## src/rtl/uart_rx_pkg.sv

```systemverilog
// Shared types and constants for the UART receive scheduler: FSM states,
// legal prescale values, reset defaults and counter widths.
package uart_rx_pkg;

  typedef enum logic [1:0] {
    RUN    = 2'd0,
    DRAIN  = 2'd1,
    COMMIT = 2'd2,
    SETTLE = 2'd3
  } state_e;

  localparam logic [5:0] PRESCALE_8   = 6'd8;
  localparam logic [5:0] PRESCALE_16  = 6'd16;
  localparam logic [5:0] PRESCALE_32  = 6'd32;
  localparam logic [5:0] PRESCALE_DEF = PRESCALE_8;

  localparam int ERR_CNT_W  = 8;
  localparam int FIFO_CNT_W = 5;

  function automatic logic prescale_legal(input logic [5:0] p);
    return (p == PRESCALE_8) || (p == PRESCALE_16) || (p == PRESCALE_32);
  endfunction

endpackage

```

## src/rtl/uart_rx_byte_fifo.sv

```systemverilog
// Synchronous byte FIFO; write-to-head latency 1 cycle; a push while full is
// dropped (ovf_o pulses) unless a pop happens in the same cycle.
module uart_rx_byte_fifo
  import uart_rx_pkg::*;
#(
  parameter int DEPTH = 4
) (
  input  logic                  clk,
  input  logic                  rst,
  input  logic                  push_i,
  input  logic [7:0]            push_dat_i,
  input  logic                  pop_i,
  output logic [7:0]            head_dat_o,
  output logic                  head_vld_o,
  output logic                  full_o,
  output logic                  ovf_o,
  output logic [FIFO_CNT_W-1:0] count_o
);

  localparam int PTR_W = (DEPTH > 1) ? $clog2(DEPTH) : 1;

  logic [7:0]            mem_q [DEPTH];
  logic [PTR_W-1:0]      wr_ptr_q, rd_ptr_q;
  logic [FIFO_CNT_W-1:0] count_q;
  logic                  empty, full, pop_ok, push_ok;

  assign empty   = (count_q == '0);
  assign full    = (count_q == FIFO_CNT_W'(DEPTH));
  assign pop_ok  = pop_i && !empty;
  // A pop in the same cycle frees the slot, so a full FIFO still accepts.
  assign push_ok = push_i && (!full || pop_ok);

  always_ff @(posedge clk) begin
    if (push_ok) mem_q[wr_ptr_q] <= push_dat_i;
  end

  always_ff @(posedge clk) begin
    if (rst) begin
      wr_ptr_q <= '0;
      rd_ptr_q <= '0;
      count_q  <= '0;
    end else begin
      if (push_ok) wr_ptr_q <= wr_ptr_q + PTR_W'(1);
      if (pop_ok)  rd_ptr_q <= rd_ptr_q + PTR_W'(1);
      case ({push_ok, pop_ok})
        2'b10:   count_q <= count_q + FIFO_CNT_W'(1);
        2'b01:   count_q <= count_q - FIFO_CNT_W'(1);
        default: count_q <= count_q;
      endcase
    end
  end

  assign head_vld_o = !empty;
  assign head_dat_o = empty ? 8'h00 : mem_q[rd_ptr_q];
  assign full_o     = full;
  assign ovf_o      = push_i && full && !pop_ok;
  assign count_o    = count_q;

endmodule

```

## src/rtl/uart_rx_sched_ctrl.sv

```systemverilog
// UART RX scheduler: commits prescale/parity only between frames (drain, commit,
// settle), buffers bytes in a FIFO. Error counters exist only with UART_RX_ERR_CNT_EN.
module uart_rx_sched_ctrl
  import uart_rx_pkg::*;
#(
  parameter int         FIFO_DEPTH   = 4,
  parameter int         SETTLE_CYC   = 2,
  parameter logic [5:0] DEF_PRESCALE = PRESCALE_DEF
) (
  input  logic       clk,
  input  logic       rst,
  input  logic       cfg_wr,
  input  logic [5:0] cfg_prescale,
  input  logic       cfg_par_en,
  input  logic       cfg_par_typ,
  output logic       cfg_ack,
  output logic       cfg_err,
  input  logic       rx_busy,
  input  logic       rx_data_valid,
  input  logic [7:0] rx_p_data,
  input  logic       rx_par_err,
  input  logic       rx_stp_err,
  output logic       rx_en,
  output logic [5:0] prescale,
  output logic       par_en,
  output logic       par_typ,
  output logic       out_valid,
  output logic [7:0] out_data,
  input  logic       out_ready,
  output logic [4:0] fifo_count,
  output logic       overflow,
  input  logic       clr_stat,
  output logic [7:0] par_err_cnt,
  output logic [7:0] stp_err_cnt
);

  state_e     state_q, state_d;
  logic [3:0] settle_q, settle_d;
  logic       redo_q, redo_d;
  logic [5:0] pend_prescale_q, live_prescale_q;
  logic       pend_par_en_q, pend_par_typ_q, live_par_en_q, live_par_typ_q;
  logic       cfg_ack_q, cfg_err_q, ovf_q, fifo_ovf;
  logic       wr_legal, wr_bad;

  assign wr_legal = cfg_wr && prescale_legal(cfg_prescale);
  assign wr_bad   = cfg_wr && !prescale_legal(cfg_prescale);

  always_comb begin
    state_d  = state_q;
    settle_d = settle_q;
    redo_d   = redo_q;
    rx_en    = 1'b1;
    case (state_q)
      RUN:   if (wr_legal) state_d = DRAIN;
      DRAIN: if (!rx_busy && !rx_data_valid) state_d = COMMIT;
      COMMIT: begin
        rx_en    = 1'b0;
        state_d  = SETTLE;
        settle_d = 4'(SETTLE_CYC - 1);
        if (wr_legal) redo_d = 1'b1;
      end
      SETTLE: begin
        rx_en = 1'b0;
        if (wr_legal) redo_d = 1'b1;
        // A write accepted while RX was held gets its own drain/commit pass.
        if (settle_q == 4'd0) begin
          if (redo_q || wr_legal) begin
            state_d = DRAIN;
            redo_d  = 1'b0;
          end else begin
            state_d = RUN;
          end
        end else begin
          settle_d = settle_q - 4'd1;
        end
      end
      default: state_d = RUN;
    endcase
  end

  always_ff @(posedge clk) begin
    if (rst) begin
      state_q         <= RUN;
      settle_q        <= '0;
      redo_q          <= 1'b0;
      pend_prescale_q <= DEF_PRESCALE;
      pend_par_en_q   <= 1'b0;
      pend_par_typ_q  <= 1'b0;
      live_prescale_q <= DEF_PRESCALE;
      live_par_en_q   <= 1'b0;
      live_par_typ_q  <= 1'b0;
      cfg_ack_q       <= 1'b0;
      cfg_err_q       <= 1'b0;
      ovf_q           <= 1'b0;
    end else begin
      state_q   <= state_d;
      settle_q  <= settle_d;
      redo_q    <= redo_d;
      cfg_ack_q <= (state_q == COMMIT);
      cfg_err_q <= wr_bad;
      if (wr_legal) begin
        pend_prescale_q <= cfg_prescale;
        pend_par_en_q   <= cfg_par_en;
        pend_par_typ_q  <= cfg_par_typ;
      end
      if (state_q == COMMIT) begin
        live_prescale_q <= pend_prescale_q;
        live_par_en_q   <= pend_par_en_q;
        live_par_typ_q  <= pend_par_typ_q;
      end
      if (clr_stat)      ovf_q <= 1'b0;
      else if (fifo_ovf) ovf_q <= 1'b1;
    end
  end

  uart_rx_byte_fifo #(.DEPTH(FIFO_DEPTH)) u_fifo (
    .clk        (clk),
    .rst        (rst),
    .push_i     (rx_data_valid),
    .push_dat_i (rx_p_data),
    .pop_i      (out_ready),
    .head_dat_o (out_data),
    .head_vld_o (out_valid),
    .full_o     (),
    .ovf_o      (fifo_ovf),
    .count_o    (fifo_count)
  );

`ifdef UART_RX_ERR_CNT_EN
  logic [ERR_CNT_W-1:0] par_cnt_q, stp_cnt_q;

  always_ff @(posedge clk) begin
    if (rst || clr_stat) begin
      par_cnt_q <= '0;
      stp_cnt_q <= '0;
    end else begin
      if (rx_par_err && (par_cnt_q != '1)) par_cnt_q <= par_cnt_q + ERR_CNT_W'(1);
      if (rx_stp_err && (stp_cnt_q != '1)) stp_cnt_q <= stp_cnt_q + ERR_CNT_W'(1);
    end
  end

  assign par_err_cnt = par_cnt_q;
  assign stp_err_cnt = stp_cnt_q;
`else
  logic unused_err;
  assign unused_err  = rx_par_err | rx_stp_err;
  assign par_err_cnt = '0;
  assign stp_err_cnt = '0;
`endif

  assign cfg_ack  = cfg_ack_q;
  assign cfg_err  = cfg_err_q;
  assign prescale = live_prescale_q;
  assign par_en   = live_par_en_q;
  assign par_typ  = live_par_typ_q;
  assign overflow = ovf_q;

endmodule
```

## config.mk

```make
export PLATFORM = asap7
export DESIGN_NAME = uart_rx_sched_ctrl
export DESIGN_NICKNAME = d
export VERILOG_FILES = /design/src/rtl/uart_rx_pkg.sv /design/src/rtl/uart_rx_byte_fifo.sv /design/src/rtl/uart_rx_sched_ctrl.sv
export SDC_FILE = /design/constraint.sdc
export NUM_CORES = 1
export LEC_CHECK = 0
export BUFFER_PORTS_ARGS = -buffer_cell BUFx4_ASAP7_75t_R
export CAP_MARGIN = 15
export CORE_MARGIN = 2
export CORE_UTILIZATION = 51
export CORNER = TC
export DETAILED_ROUTE_END_ITERATION = 6
export GPL_ROUTABILITY_DRIVEN = 0
export GPL_TIMING_DRIVEN = 0
export HOLD_SLACK_MARGIN = 2.0
export PLACE_DENSITY = 0.89
export SLEW_MARGIN = 20
export SYNTH_ARGS = -nofsm -noshare
export SYNTH_HDL_FRONTEND = slang
export SYNTH_SLANG_ARGS = --single-unit
```

## constraint.sdc

```tcl
# times in ps, capacitances in fF
create_clock -name clk -period 310 [get_ports clk]
set_clock_uncertainty 5 [all_clocks]
set_input_delay 31 -clock clk [delete_from_list [all_inputs] [get_ports clk]]
set_output_delay 31 -clock clk [all_outputs]
set_load 1 [all_outputs]
```

# Word-level counts from Yosys, hierarchy flattened
# Memory sizes are Yosys's and may differ from the RTL's. A register that Yosys moved wholly into a read port is not among the register bits.
# Cells that the tools add are included.
# classes
n_addsub,5
eq_ne,13
muxes,18
reduce_logical,26
# op_table
operator,n
$mux W2,5
$pmux W5 S2,1
$mux W8,1
$ne A2 B2 Y1 const B,4
$pmux W2 S4,1
$pmux W4 S2,1
$logic_and A1 B1 Y1,7
$mux W1,7
$eq A2 B2 Y1 const B,3
$eq A6 B4 Y1 const B,1
$eq A6 B5 Y1 const B,1
$eq A6 B6 Y1 const B,1
$logic_not A1 Y1,6
$add A5 B1 Y5 const B,1
$eq A5 B3 Y1 const B,1
$logic_not A5 Y1,1
$sub A5 B1 Y5 const B,1
$add A2 B1 Y2 const B,2
$eq A2 B1 Y1 const B,2
$logic_not A4 Y1,1
$logic_or A1 B1 Y1,4
$mux W4,1
$reduce_bool A2 Y1,2
$reduce_or A2 Y1,2
other kinds (5),5
# word_totals
regBits,35
ram_bits,32
output_inout_bits,42
n_memories,1
# memory_table
name,depth,width,read_ports,rd_clocked_by_memory_dff,write_ports,line,text
u_fifo.mem_q,4,8,1,1,1,uart_rx_byte_fifo.sv:22,logic [7:0] mem_q [DEPTH];

# Logic depth before layout (Yosys ltp)
# Gate-level depths: netlist of the first run.
# depth
depth_word,8
depth_mapped,9

# Cells and area by module
# A second synthesis of the first run with hierarchy kept.
# hier_totals
hier_cells,380
hier_area_um2,47.939
# modules_own_cells
module,instances,cells_per_inst,area_each_um2,seq_area_each_um2
uart_rx_byte_fifo,1,246,31.187,12.539
uart_rx_sched_ctrl,1,134,16.752,7.582

# Least setup slack after synthesis of the first run
# No wires, ideal clock.
# synth_timing
path_type,reg-to-reg
from,register u_fifo.count_q[2] (netlist: u_fifo.count_o[2])
to,register u_fifo.count_q[4] (netlist: u_fifo.count_o[4])
t_arrival_ps,331.1
required_ps,287.8
path_slack_ps,-43.4
path_stages_with_launch,10
n_path_buf,0
synth_period_minus_slack_ps,353.4
path_cell_list,DFFHQNx1 -> AND5x1 -> OR3x1 -> INVx1 -> FAx1 -> INVx1 -> OR5x1 -> OAI21x1 -> XNOR2x2 -> AND2x2
# synth_between
elab_chain_len,7
elab_cells_between_ends,13
# synth_rtl
element,line,text
"start, declared",uart_rx_byte_fifo.sv:24,logic [FIFO_CNT_W-1:0] count_q;
"start signal, assigned",uart_rx_byte_fifo.sv:46,2'b10: count_q <= count_q + FIFO_CNT_W'(1);
"start signal, assigned",uart_rx_byte_fifo.sv:47,2'b01: count_q <= count_q - FIFO_CNT_W'(1);
"start signal, assigned",uart_rx_byte_fifo.sv:48,default: count_q <= count_q;
$logic_not A5 Y1,uart_rx_byte_fifo.sv:27,assign empty = (count_q == '0);
$logic_not A1 Y1,uart_rx_byte_fifo.sv:29,assign pop_ok = pop_i && !empty;
$logic_and A1 B1 Y1,uart_rx_byte_fifo.sv:29,
$logic_or A1 B1 Y1,uart_rx_byte_fifo.sv:31,assign push_ok = push_i && (!full || pop_ok);
$logic_and A1 B1 Y1,uart_rx_byte_fifo.sv:31,
$eq A2 B1 Y1 or $eq A2 B2 Y1 (tied branches),uart_rx_byte_fifo.sv:45,"case ({push_ok, pop_ok})"
$pmux W5 S2 or $reduce_bool A2 Y1 (tied branches),n/a,
# Parallel ways exist; a longest one is shown, timed or not.
# A chain may end at the register's enable or synchronous reset.

# Worst setup path in the final report of the first run
# layout_timing
from,register u_fifo.count_q[0] (netlist: u_fifo.count_o[0])
to,register u_fifo.count_q[3] (netlist: u_fifo.count_o[3])
# Same word-level chain as after synthesis.

==> metrics.md, run 1 <==
| Metric | Value |
|---|---|
| R2r setup slk | -16 ps |
| Cell Pwr Density | 19400 mW/mm2 |
| Most frequent cells in the layout | DFFHQNx1 (66), BUFx2 (55), INVx1 (52) |
| Fin. Hold Viols | 0 |
| Top Usage Layer GRT | M3 |
| Layout cell share with drive strength beyond 1 | 0.475 |
| Slew margin rel. | 0.806 |
| Period utilization | 1.05 |
| RSZ-0062 raised after global routing | true |
| Setup TNS | -27.8 ps |
| M2 Usage GRT | 0.124 |
| Slew Viols, Final | 0 |
| Synth Register Bits | 69 |
| Avg Vias per Cell | 6.07 |
| Htree depth | 3 |
| Num CTS Buffers | 9 |
| Part of the Yosys area used for sequential elements | 0.423 |
| Drt wl/cell | 1.70 um |
| Root Driver | BUFx2 |
| Vias in the first global route | 3300 |
| Hold slack | 5.62 ps |
| Multi-input logic area | 22.4 um2 |
| Tot GR Track Use | 0.0617 |
| Post-layout net count | 513 |
| Via count | 3408 |
| CP endpoint kind | flip-flop |
| Leakage | 60.0 nW |
| DRC | 0 |
| Final worst slack | -16.2 ps |
| Core box area | 90.3 um2 |
| Ys async rst share | 0 |
| DRT Pass-1 Iters | 3 |
| VDD IR max | 7.98 mV |
| CTS tree | done |
| Area Overhead vs Synth | 29.5% |
| GR Util M3 | 0.130 |
| First-pass GRT wire length | 1500 um |
| ANT nets after route | 0 |
| IO Count | 67 |
| FMAX | 3070 MHz |
| Largest net degree at the start of global routing | 13 |
| Post-DP HPWL | 680 um |
| Fillers | 447 |
| Die Span Y | 13.7 um |
| Flip-flop and latch area | 20.2 um2 |
| GR Overflow Total | 0 |
| Max_cap viols | 0 |
| Yosys warns | 1 |
| DRC marker count from the first detailed-route iteration | 74 |
| Row count | 35 |
| Status | finished, violations left |
| Place WS | -42.9 ps |
| Syn Std Cell Area | 47.6 um2 |
| Design area | 61.7 um2 |
| Clock latency on the worst-skew pair | 64 ps |
| Hold depth | 3 |
| Overall power | 1.20 mW |
| Syn avg cell area | 0.130 um2 |
| Starting density of the core | 0.527 |
| Crit path max fanout | 4 |
| I/O Buffers | 48 |
| Most common cell after layout, fill and taps aside | DFFHQNx1 |
| Synth cell types | 33 |
| Fin crit period | 326 ps |
| Number of clock sinks | 69 |
| Die area | 187 um2 |
| Placed cell areas | 55.4 um2 |
| CP arrival | 373 ps |
| Mapped Cells | 367 |
| Failing checks | negative setup slack |
| Final setup fails | 2 |
| Die width | 13.7 um |
| Antenna Diode Count | 0 |
| CTS max path bufs | 2 |
| HP Class | input port to flip-flop |
| M4 usage | 0.0280 |
| Register-to-Register Path Depth | 9 |
| Drt total wl | 955 um |
| CTS clk-pin slew, worst paths | 37 ps |
| WS Path Type | flip-flop to flip-flop |
| Ys flop type | DFFHQNx1 |
| Tightest Pin Transition | 62.1 ps |
| Startpoint Class | flip-flop |
| Worst path required time | 357 ps |
## path summary, 6_finish.rpt
check / startpoint / end
hold / removal: rx_p_data[7] / u_fifo.mem_q[1][7]
setup reg to reg: u_fifo.count_o[0] / u_fifo.count_o[3]
hold reg to reg: pend_prescale_q[1] / pend_prescale_q[1]
setup / recovery: u_fifo.count_o[0] / u_fifo.count_o[3]
## layer usage
metal / vias up / routed length [um]
M7: - / 0
M6: 0 / 0
M5: 0 / 34
M4: 39 / 115
M3: 206 / 468
M2: 1747 / 336
M1: 1416 / -
## what timing repair did
| item | in CTS | in global routing |
|---|---|---|
| hold buffers | 17 | 6 |
| endpoints found under the setup margin | 11 | 27 |
| endpoints found under the hold margin | 43 | 14 |
| cloned | 0 | 2 |
| setup buffers | 10 | 10 |
| pin swaps | 7 | 18 |
| gates resized for setup | 5 | 18 |
## kinds of logic after synthesis
logic type               synth area share
AND/OR/NAND/NOR                     0.206
AO/OA/AOI/OAI                       0.234
XOR/XNOR                           0.0168
other                            0.000919
flip-flops                          0.423
adder cells (fa/ha/maj)           0.00858
buffers and inverters               0.111
## layout make-up
class	instances	area share
tie	16	0.0114
buffer	31	0.0506
clock buffer	14	0.0326
timing repair buffer	93	0.141
clock inverter	2	0.00284
tap	70	0.0331
sequential	69	0.327
inverter	54	0.0390
multi-input combinational	212	0.363
## critical path, cell delays in order, from the launching register on
cell,delay [ps]
DFFHQNx1,64
AND5x2,48
OR3x1,26
INVx2,13
FAx1,26
INVx1,24
FAx1,38
AOI21x1,22
OR3x1,36
AOI21x1,13
## Yosys cell counts (3+ instances only)
master	count	area, um2
OA21x2	29	2.96
INVx1	53	2.32
BUFx6f	4	0.583
AND2x2	7	0.612
OAI21x1	5	0.583
XNOR2x2	3	0.481
AO21x1	30	2.62
AND3x1	8	0.700
BUFx2	25	1.82
OA211x2	31	3.62
NAND2x1	35	3.06
OR3x1	8	0.700
AOI21x1	5	0.583
NOR2x1	21	1.84
AO21x2	4	0.408
DFFHQNx1	69	20.1
NAND2x2	5	0.729
## state kept, by name (all words and copies together), names as in the netlist, 2 cells and up, named ones only
register         flops
u_fifo.mem_q        32
state_q              2
prescale             6
pend_prescale_q      6
u_fifo.count_o       5
u_fifo.rd_ptr_q      2
settle_q             4
u_fifo.wr_ptr_q      2
## power breakdown
group / internal [mW] / total [mW] / leakage [nW] / switching (mW)
clock: 0.126 / 0.225 / 2.93 / 0.0990
combinational: 0.316 / 0.516 / 41.5 / 0.200
sequential: 0.395 / 0.457 / 15.6 / 0.0619
## stage by stage
stage	util	instances
after global routing	0.683	561
after global placement	0.613	500
after CTS	0.662	543
final	0.683	561
after detailed placement	0.613	500
after floorplan	-	382
(Power assumes the default switching activity.)
==> run 2: changes to the inputs <==
--- a/config.mk
+++ b/config.mk
@@ -7,6 +7,7 @@
 export LEC_CHECK = 0
 export BUFFER_PORTS_ARGS = -buffer_cell BUFx4_ASAP7_75t_R
 export CAP_MARGIN = 15
+export CORE_ASPECT_RATIO = 0.5
 export CORE_MARGIN = 2
 export CORE_UTILIZATION = 51
 export CORNER = TC
==> metrics.md, run 2 (synthesis gave the netlist of run 1 again) <==
| Metric | Value |
|---|---|
| Status | finished, violations left |
| Failing checks | negative setup slack |
| Number of clock sinks | 69 (unchanged) |
| Worst Hold Launch | cfg_wr |
| Cell Pwr Density | 19400 mW/mm2 (-0.22%) |
| VDD IR max | 4.59 mV (-43%) |
| Fin. Hold Viols | 0 (unchanged) |
| HP Class | input port to flip-flop |
| Worst path cell trace | AND5x2 -> OR3x1 -> INVx2 -> FAx1 -> INVx1 -> FAx1 -> AOI21x1 -> OR3x1 -> AOI21x1 |
| Overall power | 1.14 mW (-4.7%) |
| Leakage | 56.5 nW (-5.8%) |
| Largest net degree at the start of global routing | 12 (-1) |
| Place WS | -43.4 ps (-0.510 ps) |
| Via count | 3371 (-1.1%) |
| Internal power | 0.797 mW (-4.7%) |
| CP max stage delay | 61 ps (-3 ps) |
| CP arrival | 367 ps (-7 ps) |
| M2 Usage GRT | 0.133 (+0.00883) |
| CTS clk-pin slew, worst paths | 22 ps (-15 ps) |
| CP Launch Point | u_fifo.count_o[4] |
| Die area | 191 um2 (+2.5%) |
| Placed cells | 478 (-4.4%) |
| Biggest register | u_fifo.mem_q |
| Area Overhead vs Synth | 23.7% |
| Worst path required time | 354 ps (-3 ps) |
| Combinational share of power | 0.424 (-0.007) |
| Startpoint Class | flip-flop |
| Row count | 24 (-31%) |
| GR Overflow Total | 0 (unchanged) |
| Root Driver | BUFx4 |
| Period utilization | 1.04 (-0.0104) |
| Vias in the first global route | 3098 (-6.1%) |
| Fillers | 462 (+3.4%) |
| Max reg flops | 32 (unchanged) |
| Placed cell areas | 54.7 um2 (-1.2%) |
| Top Usage Layer GRT | M2 |
| Htree depth | 3 (unchanged) |
| Post-layout net count | 495 (-3.5%) |
| Multi-input logic area | 22.3 um2 (-0.26%) |
| Final setup fails | 2 (unchanged) |
| CTS tree | done |
| Slew Viols, Final | 0 (unchanged) |
| Reg-to-Reg Start | u_fifo.count_o[4] |
| I/O Buffers | 48 (unchanged) |
| Flip-flop and latch area | 20.1 um2 (about the same) |
| Drt wl/cell | 1.77 um (+3.9%) |
| DRC marker count from the first detailed-route iteration | 72 (-2.7%) |
| Most frequent cells in the layout | DFFHQNx1 (67), BUFx4 (57), INVx1 (51) |
| DRT Pass-1 Iters | 4 (+1) |
| Slew margin rel. | 0.802 (-0.00390) |
| Core box area | 88.2 um2 (-2.4%) |
| WS Path Type | flip-flop to flip-flop |
| Clock Power Share | 0.175 (-0.013) |
| GR Util M3 | 0.110 (-0.0198) |
| Drt total wl | 920 um (-3.7%) |
| Post-DP HPWL | 654 um (-3.8%) |
| Crit path max-delay cell type | DFFHQNx1 |
| ANT nets after route | 0 (unchanged) |
| Seq pwr share | 0.401 (+0.019) |
| RSZ-0062 raised after global routing | true |
| Layout cell share with drive strength beyond 1 | 0.451 (-0.0233) |
| Avg Vias per Cell | 6.48 (+6.7%) |
| WL M4 | 85 um (-26%) |
| DRC | 0 (unchanged) |
| Tot GR Track Use | 0.0597 (-0.00198) |
| First-pass GRT wire length | 1490 um (-1.2%) |
| CP endpoint kind | flip-flop |
| Post-layout util | 0.668 (-0.0147) |
| Num CTS Buffers | 9 (unchanged) |
| Die Span Y | 10.8 um (-21%) |
| IO Count | 67 (unchanged) |
| Clock latency on the worst-skew pair | 62 ps (-3 ps) |
| CTS max path bufs | 2 (unchanged) |
| Starting density of the core | 0.540 (+0.0128) |
| Switching pwr | 0.344 mW (-4.6%) |
| Sw Share | 0.301 (+0.000339) |
| FMAX | 3100 MHz (+0.99%) |
| Die width | 17.7 um (+29%) |
| M4 usage | 0.0237 (-0.00428) |
| Final worst slack | -13.0 ps (+3.21 ps) |
| Fin crit period | 323 ps (-3.21 ps) |
| Max_cap viols | 0 (unchanged) |
| Tightest Pin Transition | 63.3 ps (+1.25 ps) |
| Antenna Diode Count | 0 (unchanged) |
| Crit path max fanout | 2 (-2) |
| M3 WL | 429 um (-8.3%) |
| Most common cell after layout, fill and taps aside | DFFHQNx1 |
| Hold slack | 5.33 ps (-0.288 ps) |
| Wl on M2 | 366 um (+8.9%) |
| Final Non-Filler Cells | 520 (-7.3%) |
| Design area | 58.9 um2 (-4.5%) |
| Setup TNS | -24.0 ps (+3.78 ps) |
==> run 2: final cells by class <==
class,count,area share
multi-input combinational,212,0.379
sequential,69,0.342
timing repair buffer,75,0.120
buffer,31,0.0507
inverter,54,0.0408
clock buffer,13,0.0297
tap,48,0.0238
tie,16,0.0119
clock inverter,2,0.00248
==> run 2: path summary, 6_finish.rpt <==
path,depth (start not counted),slack (ps),end
max,9,-13,u_fifo.count_o[3]
min,4,5,cfg_err
max reg2reg,9,-13,u_fifo.count_o[3]
min reg2reg,1,53,pend_prescale_q[2]
==> run 2: power by group through the flow <==
stage / clock network [mW] / logic [mW] / registers, mW
2_1_floorplan: 0 / 0.343 / 0.466
3_3_place_gp: 0 / 0.444 / 0.473
3_5_place_dp: 0 / 0.449 / 0.473
4_1_cts: 0.202 / 0.478 / 0.457
5_1_grt: 0.211 / 0.509 / 0.463
6_report: 0.200 / 0.484 / 0.458
==> run 2: per-layer routing <==
metal | up-vias | part of all wire
M1 | 1379 | -
M2 | 1772 | 0.40
M3 | 170 | 0.47
M4 | 50 | 0.092
M5 | 0 | 0.041
M6 | 0 | 0
M7 | - | 0
==> run 2: what timing repair did <==
action                                 4_1_cts  5_1_grt
hold buffers                                12        2
pin swaps                                    4       10
setup buffers                                9        4
resized for setup                            4        2
setup endpoints to repair                   11       10
endpoints found under the hold margin       36        2
==> run 2: worst max-delay path: cells and delay by family (launching register included) <==
kind / cells / cell delay, ps
flip-flops: 1 / 61
buffers and inverters: 2 / 38
AO/OA/AOI/OAI: 2 / 36
adder cells (fa/ha/maj): 2 / 64
AND/OR/NAND/NOR: 3 / 104
==> run 3: changes to the inputs <==
--- a/config.mk
+++ b/config.mk
@@ -5,6 +5,7 @@
 export SDC_FILE = /design/constraint.sdc
 export NUM_CORES = 1
 export LEC_CHECK = 0
+export ABC_AREA = 1
 export BUFFER_PORTS_ARGS = -buffer_cell BUFx4_ASAP7_75t_R
 export CAP_MARGIN = 15
 export CORE_ASPECT_RATIO = 0.5
@@ -15,7 +16,7 @@
 export GPL_ROUTABILITY_DRIVEN = 0
 export GPL_TIMING_DRIVEN = 0
 export HOLD_SLACK_MARGIN = 2.0
-export PLACE_DENSITY = 0.89
+export PLACE_DENSITY = 0.78
 export SLEW_MARGIN = 20
 export SYNTH_ARGS = -nofsm -noshare
 export SYNTH_HDL_FRONTEND = slang
==> metrics.md, run 3 <==
| Metric | Value |
|---|---|
| DRC marker count from the first detailed-route iteration | 75 (+4.2%) |
| Cell Pwr Density | 19000 mW/mm2 (-1.8%) |
| Synth Register Bits | 69 (unchanged) |
| Ys async rst share | 0 (unchanged) |
| Starting density of the core | 0.537 (-0.00236) |
| Layout cell share with drive strength beyond 1 | 0.345 (-0.106) |
| Post-synthesis xor/xnor area fraction | 0.0102 (-0.00661) |
| Adder-Cell Fraction of Synth Area | 0.00868 (+0.000106) |
| Die Span Y | 10.8 um (-0.39%) |
| Tot GR Track Use | 0.0604 (+0.000669) |
| Ys flop type | DFFHQNx1 |
| CTS tree | done |
| Simple-Gate Fraction of Synth Area | 0.170 (-0.0362) |
| GR Overflow Total | 0 (unchanged) |
| Mapped Cells | 361 (-1.6%) |
| Synth cell types | 30 (-9.1%) |
| Startpoint Class | flip-flop |
| DRT Pass-1 Iters | 2 (-2) |
| Most common cell after layout, fill and taps aside | DFFHQNx1 |
| Number of clock sinks | 69 (unchanged) |
| M3 WL | 430 um (+0.23%) |
| Root Driver | BUFx4 |
| Antenna Diode Count | 0 (unchanged) |
| Worst path required time | 357 ps (+4 ps) |
| Placed cells | 472 (-1.3%) |
| Post-synth top cells | DFFHQNx1 (69), AO21x1 (63), INVx1 (43) |
| Yosys warns | 1 (unchanged) |
| Period utilization | 1.01 (-0.0277) |
| Clock latency on the worst-skew pair | 63 ps (about the same) |
| Post-layout net count | 488 (-1.4%) |
| CP arrival | 362 ps (-5 ps) |
| Most frequent cell after synthesis | DFFHQNx1 |
| ANT nets after route | 0 (unchanged) |
| RSZ-0062 raised after global routing | true |
| WS Path Type | flip-flop to flip-flop |
| Slew margin rel. | 0.806 (+0.00355) |
| Final worst slack | -4.45 ps (+8.58 ps) |
| FMAX | 3180 MHz (+2.7%) |
| Max_cap viols | 0 (unchanged) |
| Post-DP HPWL | 695 um (+6.3%) |
| Area Overhead vs Synth | 23.7% (about the same) |
| Vias in the first global route | 3035 (-2.0%) |
| Leakage | 53.8 nW (-4.8%) |
| Wl on M2 | 358 um (-2.2%) |
| Largest cells by area after synthesis | DFFHQNx1 (43%), AO21x1 (12%), NOR2x1 (7.6%) |
| Crit path max fanout | 2 (unchanged) |
| Largest net degree at the start of global routing | 12 (unchanged) |
| Avg Vias per Cell | 6.31 (-2.7%) |
| HP Class | input port to flip-flop |
| Top cell type's share of synthesized area | 0.428 (+0.00524) |
| Post-synth top area cell | DFFHQNx1 |
| Final setup fails | 1 (-1) |
| Syn avg cell area | 0.130 um2 (+0.41%) |
| CTS max path bufs | 2 (unchanged) |
| Die width | 17.6 um (-0.48%) |
| VDD IR max | 5.08 mV (+11%) |
| Post-layout util | 0.665 (-0.00299) |
| Die area | 190 um2 (-0.86%) |
| Most frequent cells in the layout | DFFHQNx1 (68), AO21x1 (63), BUFx4 (57) |
| Drt total wl | 900 um (-2.2%) |
| Fin. Hold Viols | 0 (unchanged) |
| Core box area | 87.5 um2 (-0.79%) |
| WL M4 | 80 um (-5.9%) |
| Final Non-Filler Cells | 514 (-1.2%) |
| Part of the Yosys area used for sequential elements | 0.428 (+0.00524) |
| Tightest Pin Transition | 62.2 ps (-1.14 ps) |
| First-pass GRT wire length | 1450 um (-2.2%) |
| Slew Viols, Final | 0 (unchanged) |
| I/O Buffers | 48 (unchanged) |
| IO Count | 67 (unchanged) |
| Failing checks | negative setup slack |
| Hold slack | 7.32 ps (+1.99 ps) |
| Biggest register | u_fifo.mem_q |
| Htree depth | 3 (unchanged) |
| Drt wl/cell | 1.75 um (-1.0%) |
| Via count | 3243 (-3.8%) |
| DRC | 0 (unchanged) |
| Max reg flops | 32 (unchanged) |
| Fin crit period | 314 ps (-8.58 ps) |
| Combinational family with the most area after synthesis | compound AO/OA/AOI/OAI gates |
| Row count | 24 (unchanged) |
| CP endpoint kind | flip-flop |
| Status | finished, violations left |
| Syn Std Cell Area | 47.0 um2 (-1.2%) |
| Num CTS Buffers | 9 (unchanged) |
| Post-synthesis compound-gate area fraction | 0.275 (+0.0413) |
| CTS clk-pin slew, worst paths | 23 ps (+2 ps) |
-- run 3: what timing repair did --
| item | 4_1_cts | 5_1_grt |
|---|---|---|
| hold endpoints to repair | 38 | 1 |
| setup buffers | 10 | 2 |
| resized for setup | 8 | 1 |
| pin swaps | 7 | 5 |
| hold buffers | 14 | 1 |
| endpoints found under the setup margin | 12 | 11 |
-- run 3: final timing paths --
kind / to / slack (ps) / start / cells after the start
worst min-delay path: pend_par_en_q / 7 / cfg_par_en / 4
worst min register to register: pend_prescale_q[5] / 48 / pend_prescale_q[5] / 1
worst max-delay path: u_fifo.count_o[3] / -4 / u_fifo.count_o[4] / 13
worst max register to register: u_fifo.count_o[3] / -4 / u_fifo.count_o[4] / 13
-- run 3: power breakdown --
part	leakage, nW	total (mW)	internal (mW)	switching, mW
sequential	15.6	0.443	0.392	0.0515
clock	2.29	0.194	0.102	0.0924
combinational	35.9	0.471	0.247	0.224
total	53.8	1.11	0.740	0.368
-- run 3: kinds of logic after synthesis --
group                    after synthesis
buffers and inverters                 77
other                                  1
AO/OA/AOI/OAI                        127
XOR/XNOR                               3
AND/OR/NAND/NOR                       82
flip-flops                            69
adder cells (fa/ha/maj)                2
-- run 3: cell type report --
class | count | area [um2]
clock buffer | 15 | 1.75
buffer | 30 | 2.95
timing repair buffer | 75 | 7.04
clock inverter | 1 | 0.102
tap | 48 | 1.40
tie | 16 | 0.700
sequential | 69 | 20.1
inverter | 46 | 2.19
multi-input combinational | 214 | 21.9
fill | 448 | 29.3
-- run 3: routing by layer --
| metal | track usage | part of all wire | vias to the layer above |
|---|---|---|---|
| M7 | 0 | 0 | - |
| M6 | 0 | 0 | 0 |
| M5 | 0.0195 | 0.034 | 0 |
| M4 | 0.0297 | 0.089 | 40 |
| M3 | 0.122 | 0.48 | 143 |
| M2 | 0.122 | 0.40 | 1714 |
| M1 | - | - | 1346 |
-- run 3: worst max-delay path, stage by stage (launching register included) --
cell      delay [ps]
DFFHQNx1          60
NAND2x1           25
NOR2x2            17
AOI21x1           18
NAND2x1           13
INVx2             12
FAx1              22
INVx1             24
FAx1              31
INVx1             19
AOI21x1           16
OAI21x1           16
NAND2x1           12
NOR2x1            11
-- run 3: through the flow --
| step | TNS, ps | worst slack, ps | power [mW] | cell area (um2) |
|---|---|---|---|---|
| 3_3_place_gp | -63.1 | -34.2 | 0.886 | 54.1 |
| 2_1_floorplan | -28.6 | -19.6 | 0.781 | 47.8 |
| 4_1_cts | -10.8 | -10.8 | 1.11 | 58.0 |
| 5_1_grt | -33.9 | -16.9 | 1.15 | 58.2 |
| 3_5_place_dp | -89.6 | -43.3 | 0.892 | 54.1 |
| 6_report | -4.45 | -4.45 | 1.11 | 58.2 |
